==> src/rtl/retire_rat.sv <==
// Retirement RAT: committed ARN->PRN map, per-way free of the displaced PRN, recovery pulse on nuke.
// Latency: one cycle from commit to arch_map/free_*/recover_valid; all outputs registered.
// No backpressure: every commit is absorbed each cycle. Optional RRAT_X0_FILTER_EN pins ARN 0 to PRN 0.
`ifndef WAYS
`define WAYS 3
`endif
`ifndef REGS
`define REGS 32
`endif
`ifndef PRF
`define PRF 64
`endif

module retire_rat (
  input  logic                                 clock,
  input  logic                                 reset,
  input  logic [`WAYS-1:0]                     commit_valid,
  input  logic [`WAYS-1:0][4:0]                commit_ARN,
  input  logic [`WAYS-1:0][$clog2(`PRF)-1:0]   commit_PRN,
  input  logic                                 proc_nuke,
  output logic [`WAYS-1:0][$clog2(`PRF)-1:0]   free_PRN,
  output logic [`WAYS-1:0]                     free_valid,
  output logic [`REGS-1:0][$clog2(`PRF)-1:0]   arch_map,
  output logic                                 recover_valid
);

  localparam int PW = $clog2(`PRF);

  logic [`REGS-1:0][PW-1:0] map_n;
  logic [`WAYS-1:0][PW-1:0] free_n;

  // Walking ways in order makes each way see the PRN left by the latest
  // earlier way with the same ARN, which naturally forms same-group chains.
  always_comb begin
    map_n  = arch_map;
    free_n = '0;
    for (int j = 0; j < `WAYS; j++) begin
      if (commit_valid[j]) begin
`ifdef RRAT_X0_FILTER_EN
        if (commit_ARN[j] == 5'd0) begin
          free_n[j] = commit_PRN[j];
        end else begin
          free_n[j]               = map_n[commit_ARN[j]];
          map_n[commit_ARN[j]]    = commit_PRN[j];
        end
`else
        free_n[j]            = map_n[commit_ARN[j]];
        map_n[commit_ARN[j]] = commit_PRN[j];
`endif
      end
    end
  end

  always_ff @(posedge clock) begin
    if (reset) begin
      for (int i = 0; i < `REGS; i++) begin
        arch_map[i] <= PW'(i);
      end
      free_PRN      <= '0;
      free_valid    <= '0;
      recover_valid <= 1'b0;
    end else begin
      arch_map      <= map_n;
      free_PRN      <= free_n;
      free_valid    <= commit_valid;
      recover_valid <= proc_nuke;
    end
  end

endmodule

==> config.mk <==
export PLATFORM = asap7
export DESIGN_NAME = retire_rat
export DESIGN_NICKNAME = d
export VERILOG_FILES = /design/src/rtl/retire_rat.sv
export SDC_FILE = /design/constraint.sdc
export NUM_CORES = 1
export LEC_CHECK = 0
export BUFFER_PORTS_ARGS = -buffer_cell BUFx2_ASAP7_75t_R
export CORE_MARGIN = 1.5
export CORE_UTILIZATION = 55
export CORNER = WC
export CTS_CLUSTER_DIAMETER = 50
export DETAILED_ROUTE_END_ITERATION = 6
export HOLD_SLACK_MARGIN = 6.0
export PLACE_DENSITY_LB_ADDON = 0.05
export SLEW_MARGIN = 20
export SYNTH_ARGS = -nofsm -noshare
export SYNTH_HDL_FRONTEND = slang
export SYNTH_SLANG_ARGS = --single-unit
==> constraint.sdc <==
# times in ps, capacitances in fF
create_clock -name clock -period 640 [get_ports clock]
set_input_delay 32 -clock clock [delete_from_list [all_inputs] [get_ports clock]]
set_output_delay 32 -clock clock [all_outputs]
set_load 2 [all_outputs]
==> summary.md, run 1 <==
| Metric | Value |
|---|---|
| CP Data Required Time | `756 ps` |
| CTS max path bufs | `3` |
| Area share of fa/ha/maj cells after synthesis | `0` |
| Register area share after synthesis | `0.196` |
| Fin nets | `3072` |
| Post-route clock period utilization | `0.838` |
| Synthesized area per cell | `0.110 um2` |
| Initial Utilization | `0.559` |
| Crit start category | `input pin` |
| Setup violators final | `0` |
| Combinational share of power | `0.309` |
| Routed vias | `34804` |
| # resized after CTS | `0` |
| Routed length per instance | `4.60 um` |
| Number of diodes | `0` |
| Crit end category | `register` |
| Post-DP HPWL | `11.3 mm` |
| Final GP Congestion | `0.804` |
| Post-route antenna net violation count | `0` |
| Type of the worst setup path | `input pin to register` |
| Total gr overflow | `0` |
| # port buffers | `252` |
| Setup TNS Final | `0 ps` |
| Number of distinct library cells after synthesis | `37` |
| Syn Inst Count | `2901` |
| DRT Pass-1 Iters | `5` |
| Vias per cell | `10.8` |
| Grt M2 use | `0.444` |
| Hold crit path type | `input pin to register` |
| Critical path's slowest cell | `INVx1` |
| Clock share of power | `0.307` |
| P_sw | `293 uW` |
| Syn nets | `2940` |
| First-pass GRT wire length | `19.8 mm` |
| Max_slew headroom | `0.144` |
| Die span in x | `27.1 um` |
| Residual DRC count | `0` |
| Pins Over Slew Limit | `0` |
| Final min period | `536 ps` |
| Net Sw Frac | `0.337` |
| Reg-to-reg startpoint | `arch_map[117]` |
| Area of the die | `733 um2` |
| TritonCTS Sinks | `214` |
| CP max stage delay | `70 ps` |
| CP startpoint | `commit_ARN[6]` |
| RSZ-0062 raised after global routing | `no` |
| Worst EP arrival | `652 ps` |
| Max VDD drop | `2.12 mV` |
| # fillers | `3303` |
| Synth Register Bits | `214` |
| Warnings from Yosys | `1` |
| Total track usage | `0.228` |
| Die Y | `27.1 um` |
| Num CTS Buffers | `15` |
| Async set or reset register ratio after synthesis | `0` |
| Largest net degree at the start of global routing | `75` |
| Cell Area, Synth | `319 um2` |
| Largest family of logic cells by synthesized area | `compound AO/OA/AOI/OAI gates` |
| LEAKAGE | `4760 nW` |
| Total Wirelength | `14.8 mm` |
| Layout Utilization | `0.597` |
| Clock transition at path regs | `22 ps` |
| Status | `finished clean` |
| Worst Tran Pin Value | `274 ps` |
| M2 wire length | `3.77 mm` |
| Pint | `572 uW` |
| Primary FF master, synth | `DFFHQNx1` |
| Grt peak-use layer | `M2` |
| Simple-gate share of the synthesized area | `0.290` |
| CTS H-tree lvls | `1` |
| Xor/xnor share of the synthesized area | `0` |
| CP most frequent cell | `BUFx2` |
| Hold_sp | `proc_nuke` |
| Commonest non-fill, non-tap cells in the layout | `BUFx2, NAND2x1, OA211x2, INVx1, AND2x2` |
| Root Buffer | `BUFx8` |
| Vias in the first global route | `28283` |
| Initial drt markers | `1426` |
| M4 WL | `3.23 mm` |
| Core area | `571 um2` |
| M3 wire length | `6.46 mm` |
| Layout Skew | `14.3 ps` |
| TritonCTS clock tree | `done` |
| Area grow syn2layout | `6.84%` |
| Leading cell type in the layout, fill and taps excluded | `BUFx2` |
| Fin. Hold Viols | `0` |
| M3 usage | `0.435` |
| Max_cap viols | `0` |
| Compound-gate portion of the synthesized area | `0.406` |
| # rows | `88` |
| M4 Track Usage GR | `0.140` |
| Num ports | `253` |
| CP Max Fanout | `11` |
| Crit-path cells | `BUFx2 > INVx1 > BUFx2 > BUFx2 > AND4x1 > AO221x1 > OA211x2 > OA21x2 > OR4x1 > OR3x1 > OA31x2` |
| Clock Latency Late Sink | `131 ps` |
| Sequential share of power | `0.385` |
| Share of layout cells above drive strength 1 | `0.419` |
| PwrDens | `2550 nW/um2` |
| Highest clock rate | `1870 MHz` |
## layer usage
| layer | vias to the layer above | part of all wire |
|---|---|---|
| M3 | 5094 | 0.44 |
| M7 | - | 0.0032 |
| M4 | 1087 | 0.22 |
| M5 | 140 | 0.075 |
| M2 | 17564 | 0.25 |
| M1 | 10899 | - |
| M6 | 20 | 0.013 |
## area by class of cell
class                           instances  area, um2  area share
Timing Repair Buffer                  432       33.9      0.0996
Tap cell                              176       5.13      0.0151
Clock buffer                           23       5.53      0.0162
Clock inverter                          2      0.525     0.00154
Sequential cell                       214       62.4       0.183
Inverter                              256       11.3      0.0331
Multi-Input combinational cell       2114        222       0.651
## worst max-delay path, delay by kind of cell
kind | cells | cell delay [ps]
buffers and inverters | 4 | 231
AO/OA/AOI/OAI | 4 | 210
AND/OR/NAND/NOR | 3 | 169
## final timing paths
path / cells past startpoint / slack, ps / end
max reg2reg: 7 / 162 / free_PRN[15]
min reg2reg: 4 / 152 / arch_map[13]
min: 5 / 13 / recover_valid
max: 11 / 104 / free_PRN[14]
## synthesized netlist by cell type (23+ instances only)
| library cell | n | area (um2) |
|---|---|---|
| BUFx2 | 310 | 22.6 |
| NAND2x1 | 276 | 24.1 |
| OA211x2 | 276 | 32.2 |
| INVx1 | 256 | 11.2 |
| AND2x2 | 222 | 19.4 |
| DFFHQNx1 | 214 | 62.4 |
| AO21x1 | 186 | 16.3 |
| OA21x2 | 184 | 18.8 |
| AND3x1 | 160 | 14.0 |
| OR3x1 | 159 | 13.9 |
| AO221x1 | 86 | 12.5 |
| OA22x2 | 60 | 8.75 |
| AO22x1 | 57 | 7.48 |
| AO32x1 | 54 | 6.30 |
| NOR2x1 | 53 | 4.64 |
| OR2x2 | 48 | 4.20 |
| AOI22x1 | 40 | 5.83 |
| AOI21x1 | 35 | 4.08 |
| OR4x1 | 34 | 3.47 |
| AND4x1 | 31 | 3.16 |
| OAI22x1 | 28 | 4.08 |
| OAI21x1 | 23 | 2.68 |
| OR5x1 | 23 | 2.68 |
## power groups by stage
| stage | sequential [mW] | clock, mW | combinational (mW) |
|---|---|---|---|
| 6_report | 0.334 | 0.266 | 0.268 |
| 4_1_cts | 0.334 | 0.264 | 0.256 |
| 3_5_place_dp | 0.344 | 0 | 0.254 |
| 5_1_grt | 0.334 | 0.275 | 0.268 |
| 2_1_floorplan | 0.342 | 0 | 0.193 |
| 3_3_place_gp | 0.344 | 0 | 0.253 |
## state kept, by name, indices dropped and copies added, names as in the netlist
signal and flops:
free_valid 3, arch_map 192, recover_valid 1, free_PRN 18
## cells by family after synthesis
logic type      after synthesis
simple gates               1028
compound gates             1086
buf+inv                     573
flops                       214
## repair_timing
item                                   CTS  global route
hold buffers                            12             0
endpoints found under the hold margin   32             0
setup buffers                            0             0
## metrics by stage
step	hold WS, ps	setup WS [ps]	cells	power, mW	instance area, um2
floorplan	41.6	106	2901	0.535	319
CTS	8.98	141	3215	0.855	340
global route	10.6	120	3217	0.878	341
global placement	67.4	14.2	3176	0.598	333
detailed placement	67.6	16.0	3178	0.598	333
finish	13.3	104	3217	0.869	341
No activity file was read; power rests on OpenSTA's default activity.
==> run 2: changes to the inputs <==
==> constraint.sdc (replaced) <==
# times in ps, capacitances in fF
create_clock -name clock -period 500 [get_ports clock]
set_input_delay 25 -clock clock [delete_from_list [all_inputs] [get_ports clock]]
set_output_delay 25 -clock clock [all_outputs]
set_load 2 [all_outputs]
==> run 2 against run 1 <==
  * Combinational power rose by 45%
  * Non-clock buffer count rose by 567
  * Power rose by 34%
  * Setup slack got worse by 86 ps
  * Via count rose by 5.9%
  * Final area rose by 14%
  * Highest routed layer unchanged
  * Global-route usage rose by 0.64 points
  * Final cell count rose by 18%
  * Clock power rose by 32%
  * Sequential share of layout area fell by 2.2 points
  * Clock skew fell by 1.9 ps
  * Register-to-register slack got worse by 140 ps
  * Largest cell class unchanged
==> summary.md, run 2 (synthesis gave the netlist of run 1 again) <==
| Metric | Value |
|---|---|
| Total Wirelength | `15.1 mm` |
| Residual DRC count | `0` |
| Area of the die | `733 um2` |
| Vias per cell | `9.75` |
| Hold Path End | `arch_map[100]` |
| Num CTS Buffers | `15` |
| RSZ-0062 raised after global routing | `no` |
| First-pass GRT wire length | `20.5 mm` |
| Fin nets | `3639` |
| Crit start category | `register` |
| Area grow syn2layout | `21.8%` |
| # port buffers | `252` |
| Clock Latency Late Sink | `129 ps` |
| TritonCTS clock tree | `done` |
| Dominant delay contributor by cell family on the critical path | `compound AO/OA/AOI/OAI gates` |
| Final min period | `482 ps` |
| Die Y | `27.1 um` |
| DRT Pass-1 Iters | `7` |
| Final std cells w/o fill | `3781` |
| Layout Skew | `12.4 ps` |
| CP Max Fanout | `2` |
| Core area | `571 um2` |
| TritonCTS Sinks | `214` |
| Final GP Congestion | `0.802` |
| CP startpoint | `arch_map[117]` |
| Top Registers | `arch_map: 192 flops, free_PRN: 18 flops, free_valid: 3 flops` |
| Fin worst setup slack | `17.9 ps` |
| Highest clock rate | `2070 MHz` |
| Share of layout cells above drive strength 1 | `0.511` |
| Post-CTS Setup Repair Bufs | `0` |
| Hold Path Cell Cnt | `4` |
| Largest net degree at the start of global routing | `63` |
| Post-route clock period utilization | `0.964` |
| Vias in the first global route | `30992` |
| Worst R2R Path Depth | `7` |
| Crit-path cells | `INVx1 > AO221x1 > OA211x2 > AO21x1 > AO222x2 > OR5x1 > OA31x2` |
| Fin. Hold Viols | `0` |
| CTS H-tree lvls | `1` |
| Initial drt markers | `1458` |
| Post-route antenna net violation count | `0` |
| Status | `finished clean` |
| Routed vias | `36846` |
| Routed length per instance | `4.01 um` |
| Initial Utilization | `0.559` |
| Commonest non-fill, non-tap cells in the layout | `BUFx2, OA211x2, NAND2x1, INVx1, AND2x2` |
| PwrDens | `3000 nW/um2` |
| Critical path's slowest cell | `OR5x1` |
| Buf/Inv on CP | `1` |
| Root Buffer | `BUFx8` |
| Number of diodes | `0` |
| Max VDD drop | `2.46 mV` |
| Pins Over Slew Limit | `0` |
| CP Data Required Time | `623 ps` |
| Leading cell type in the layout, fill and taps excluded | `BUFx2` |
| Setup violators final | `0` |
| Top reg by flops | `arch_map` |
| Reg2reg end | `free_PRN[15]` |
| Crit end category | `register` |
| Max_slew headroom | `0.212` |
| Dpl cells | `3741` |
| Type of the worst setup path | `register to register` |
| Dpl ws | `-73.1 ps` |
| Reg-to-reg startpoint | `arch_map[117]` |
| Hold crit path type | `input pin to register` |
| Worst R2R Setup Slack | `18 ps` |
| Max reg flops | `192` |
| CTS max path bufs | `3` |
| Worst EP arrival | `605 ps` |
| LEAKAGE | `5870 nW` |
| Worst Tran Pin Value | `252 ps` |
| Hold_sp | `commit_PRN[16]` |
| Total track usage | `0.234` |
| Max_cap viols | `0` |
| # rows | `88` |
| Die span in x | `27.1 um` |
| Total gr overflow | `0` |
| # fillers | `3238` |
| # resized after CTS | `0` |
| CP max stage delay | `90 ps` |
| Num ports | `253` |
| Clock transition at path regs | `24 ps` |
| Post-DP HPWL | `12.0 mm` |
run 2: per-stage QoR:
| stage | power [mW] | instance area [um2] | hold WS, ps | setup TNS (ps) | util |
|---|---|---|---|---|---|
| 4_1_cts | 1.15 | 388 | 7.97 | 0 | 0.679 |
| 3_5_place_dp | 0.811 | 381 | 60.5 | -733 | 0.667 |
| 6_report | 1.17 | 388 | 9.95 | 0 | 0.680 |
| 3_3_place_gp | 0.808 | 380 | 60.3 | -649 | 0.665 |
| 5_1_grt | 1.18 | 388 | 9.24 | 0 | 0.680 |
| 2_1_floorplan | 0.684 | 320 | 34.6 | -1.46 | - |
run 2: worst max path at each step:
stage | slack [ps] | endpoint | depth (start not counted)
CTS | 32 | free_PRN[15] | 7
global placement | -70 | free_PRN[15] | 10
finish | 18 | free_PRN[15] | 7
floorplan | -1 | free_PRN[16] | 10
global route | 16 | free_PRN[15] | 7
detailed placement | -73 | free_PRN[15] | 10
run 2: layout make-up:
type	count	area, um2	share of cell area
clock buffers	20	5.77	0.0149
flip-flops and latches	214	62.4	0.161
inverters	256	11.3	0.0291
multi-input cells	2114	222	0.572
well taps	176	5.13	0.0132
repair buffers	999	81.2	0.209
clock inverters	2	0.394	0.00101
run 2: metal layers:
metal	track usage	wire, um	share of wire
M3	0.440	6500	0.43
M5	0.108	1290	0.085
M7	0.00580	41	0.0027
M6	0.00841	146	0.0096
M4	0.138	3350	0.22
M2	0.460	3830	0.25
run 2: power by group:
| group | internal [mW] | total (mW) | switching, mW |
|---|---|---|---|
| clock network | 0.194 | 0.351 | 0.156 |
| registers | 0.418 | 0.427 | 0.00869 |
| logic | 0.168 | 0.389 | 0.216 |
| total | 0.780 | 1.17 | 0.381 |
run 2: tightest hold or removal path, stage by stage:
cell	delay, ps
BUFx2	23
BUFx2	37
AND3x1	27
OR3x1	42
run 2: what timing repair did:
item	4_1_cts	5_1_grt
hold endpoints to repair	33	2
setup endpoints to repair	0	0
hold buffers	15	1
==> run 3: changes to the inputs <==
--- a/config.mk
+++ b/config.mk
@@ -5,6 +5,7 @@
 export SDC_FILE = /design/constraint.sdc
 export NUM_CORES = 1
 export LEC_CHECK = 0
+export ABC_AREA = 0
 export BUFFER_PORTS_ARGS = -buffer_cell BUFx2_ASAP7_75t_R
 export CORE_MARGIN = 1.5
 export CORE_UTILIZATION = 55
==> constraint.sdc (replaced) <==
# times in ps, capacitances in fF
create_clock -name clock -period 420 [get_ports clock]
set_input_delay 21 -clock clock [delete_from_list [all_inputs] [get_ports clock]]
set_output_delay 21 -clock clock [all_outputs]
set_load 2 [all_outputs]
==> run 3 against run 2 <==
  * The run now ends with negative setup slack unresolved
  * Final area increased by 2.0%
  * Sequential share of layout area decreased by 0.31 points
  * Clock power increased by 16%
  * Register-to-register slack got worse by 42 ps
  * Critical path type is now input pin to register
  * Clock-buffer cell count increased by 1
==> summary.md, run 3 (synthesis gave the netlist of run 1 again) <==
| Metric | Value |
|---|---|
| Top reg by flops | `arch_map` |
| Vias per cell | `9.82` |
| Flip-flop and latch area | `62.4 um2` |
| Root Buffer | `BUFx8` |
| Area grow syn2layout | `24.2%` |
| Die span in x | `27.1 um` |
| Multi-input gate area | `223 um2` |
| Core area | `571 um2` |
| Dpl ws | `-141 ps` |
| Vias in the first global route | `30678` |
| Failing checks | `negative setup slack` |
| Clock Latency Late Sink | `130 ps` |
| RSZ-0062 raised after global routing | `yes` |
| Layout Skew | `14.5 ps` |
| Hold Worst Slack | `16.1 ps` |
| Worst setup path end | `free_PRN[14]` |
| Fin worst setup slack | `-25.4 ps` |
| Status | `complete, but fails checks` |
| CP Data Required Time | `535 ps` |
| Crit-path cells | `BUFx2 > BUFx6f > OR2x2 > BUFx2 > OR3x1 > BUFx3 > NAND3x1 > OA211x2 > OR5x1 > OR3x1 > OA31x2` |
| Setup TNS Final | `-133 ps` |
| Critical path's slowest cell | `OR5x1` |
| CP Max Fanout | `9` |
| DRT Pass-1 Iters | `6` |
| # rows | `88` |
| Crit end category | `register` |
| Num CTS Buffers | `15` |
| CTS max path bufs | `3` |
| Leading cell type in the layout, fill and taps excluded | `BUFx2` |
| Layout Utilization | `0.694` |
| CP startpoint | `commit_ARN[6]` |
| Worst R2R Setup Slack | `-24 ps` |
| LEAKAGE | `6030 nW` |
| Fin. Hold Viols | `0` |
| Max_cap viols | `0` |
| Crit start category | `input pin` |
| Total track usage | `0.241` |
| Dpl cells | `3791` |
| Die Y | `27.1 um` |
| Residual DRC count | `0` |
| Initial drt markers | `1336` |
| Highest clock rate | `2250 MHz` |
| Num ports | `253` |
| Worst Tran Pin Value | `217 ps` |
| Final min period | `445 ps` |
| Post-route clock period utilization | `1.06` |
| Post-route antenna net violation count | `0` |
| PwrDens | `3530 nW/um2` |
| TritonCTS Sinks | `214` |
| Hold crit path type | `input pin to register` |
| Max reg flops | `192` |
| Reg-to-reg startpoint | `arch_map[117]` |
| Top Registers | `arch_map: 192 flops, free_PRN: 18 flops, free_valid: 3 flops` |
| CTS H-tree lvls | `1` |
| TritonCTS clock tree | `done` |
| Routed length per instance | `4.05 um` |
| Clock transition at path regs | `22 ps` |
| # fillers | `3276` |
| # port buffers | `252` |
| Total Wirelength | `15.6 mm` |
| Type of the worst setup path | `input pin to register` |
| Pins Over Slew Limit | `0` |
| First-pass GRT wire length | `20.9 mm` |
| Max VDD drop | `2.51 mV` |
| Routed vias | `37799` |
| Reg2reg end | `free_PRN[15]` |
| Final std cells w/o fill | `3851` |
| Setup violators final | `8` |
| Total gr overflow | `0` |
| Initial Utilization | `0.559` |
| Post-DP Area | `386 um2` |
| Largest net degree at the start of global routing | `79` |
| Area of the die | `733 um2` |
| Share of layout cells above drive strength 1 | `0.530` |
| Post-DP HPWL | `12.6 mm` |
| Final GP Congestion | `0.827` |
| Commonest non-fill, non-tap cells in the layout | `BUFx2, OA211x2, NAND2x1, INVx1, AND2x2` |
| Worst R2R Path Depth | `7` |
| Tot Pwr | `1.40 mW` |
| CP max stage delay | `81 ps` |
| Worst EP arrival | `561 ps` |
| Number of diodes | `0` |
| Max_slew headroom | `0.323` |
| Final Cell Area | `396 um2` |
| Fin nets | `3705` |
run 3: cell types whose count changed in the layout (fill, tap and decap cells not counted), moves of 8 or more:
cell    delta
AO22x2     +8
INVx2     +13
BUFx2     +10
INVx1     -13
AO22x1     -8
BUFx6f    +19
BUFx3     +40
run 3: critical path: cells and delay by family:
family / cells / cell delay [ps]
buffers and inverters: 4 / 178
AO/OA/AOI/OAI: 2 / 100
AND/OR/NAND/NOR: 5 / 252
run 3: power breakdown:
part / switching, mW / internal [mW] / total, mW / leakage [nW]
logic: 0.266 / 0.208 / 0.479 / 5290
clock network: 0.191 / 0.216 / 0.408 / 125
registers: 0.0106 / 0.498 / 0.509 / 612
total: 0.468 / 0.922 / 1.40 / 6030
run 3: area by class of cell:
type	instances	area share
Clock inverter	5	0.00188
Tap cell	176	0.0130
Multi-Input combinational cell	2114	0.564
Sequential cell	214	0.158
Clock buffer	21	0.0136
Inverter	256	0.0290
Timing Repair Buffer	1065	0.221
run 3: how the worst min path moves through the flow:
stage / end / cells after the start / slack [ps] / start
2_1_floorplan: recover_valid / 1 / 31 / proc_nuke
3_3_place_gp: recover_valid / 2 / 57 / proc_nuke
3_5_place_dp: recover_valid / 2 / 57 / proc_nuke
4_1_cts: arch_map[169] / 4 / 8 / commit_PRN[13]
5_1_grt: arch_map[169] / 4 / 10 / commit_PRN[13]
6_report: arch_map[110] / 4 / 16 / commit_PRN[14]
run 3: layer usage:
layer / wire length, um / up-vias / global-route usage
M1: - / 12166 / -
M5: 1070 / 142 / 0.0882
M4: 3840 / 1077 / 0.176
M7: 2 / - / 0
M2: 4060 / 18898 / 0.484
M3: 6530 / 5514 / 0.440
M6: 118 / 2 / 0.000589
run 3: timing repair:
item                       in CTS  in global routing
resized for setup              17                 19
hold buffers                   19                  1
pin swaps                       6                  7
hold endpoints to repair       39                  1
setup endpoints to repair       8                  9
setup buffers                   4                  9
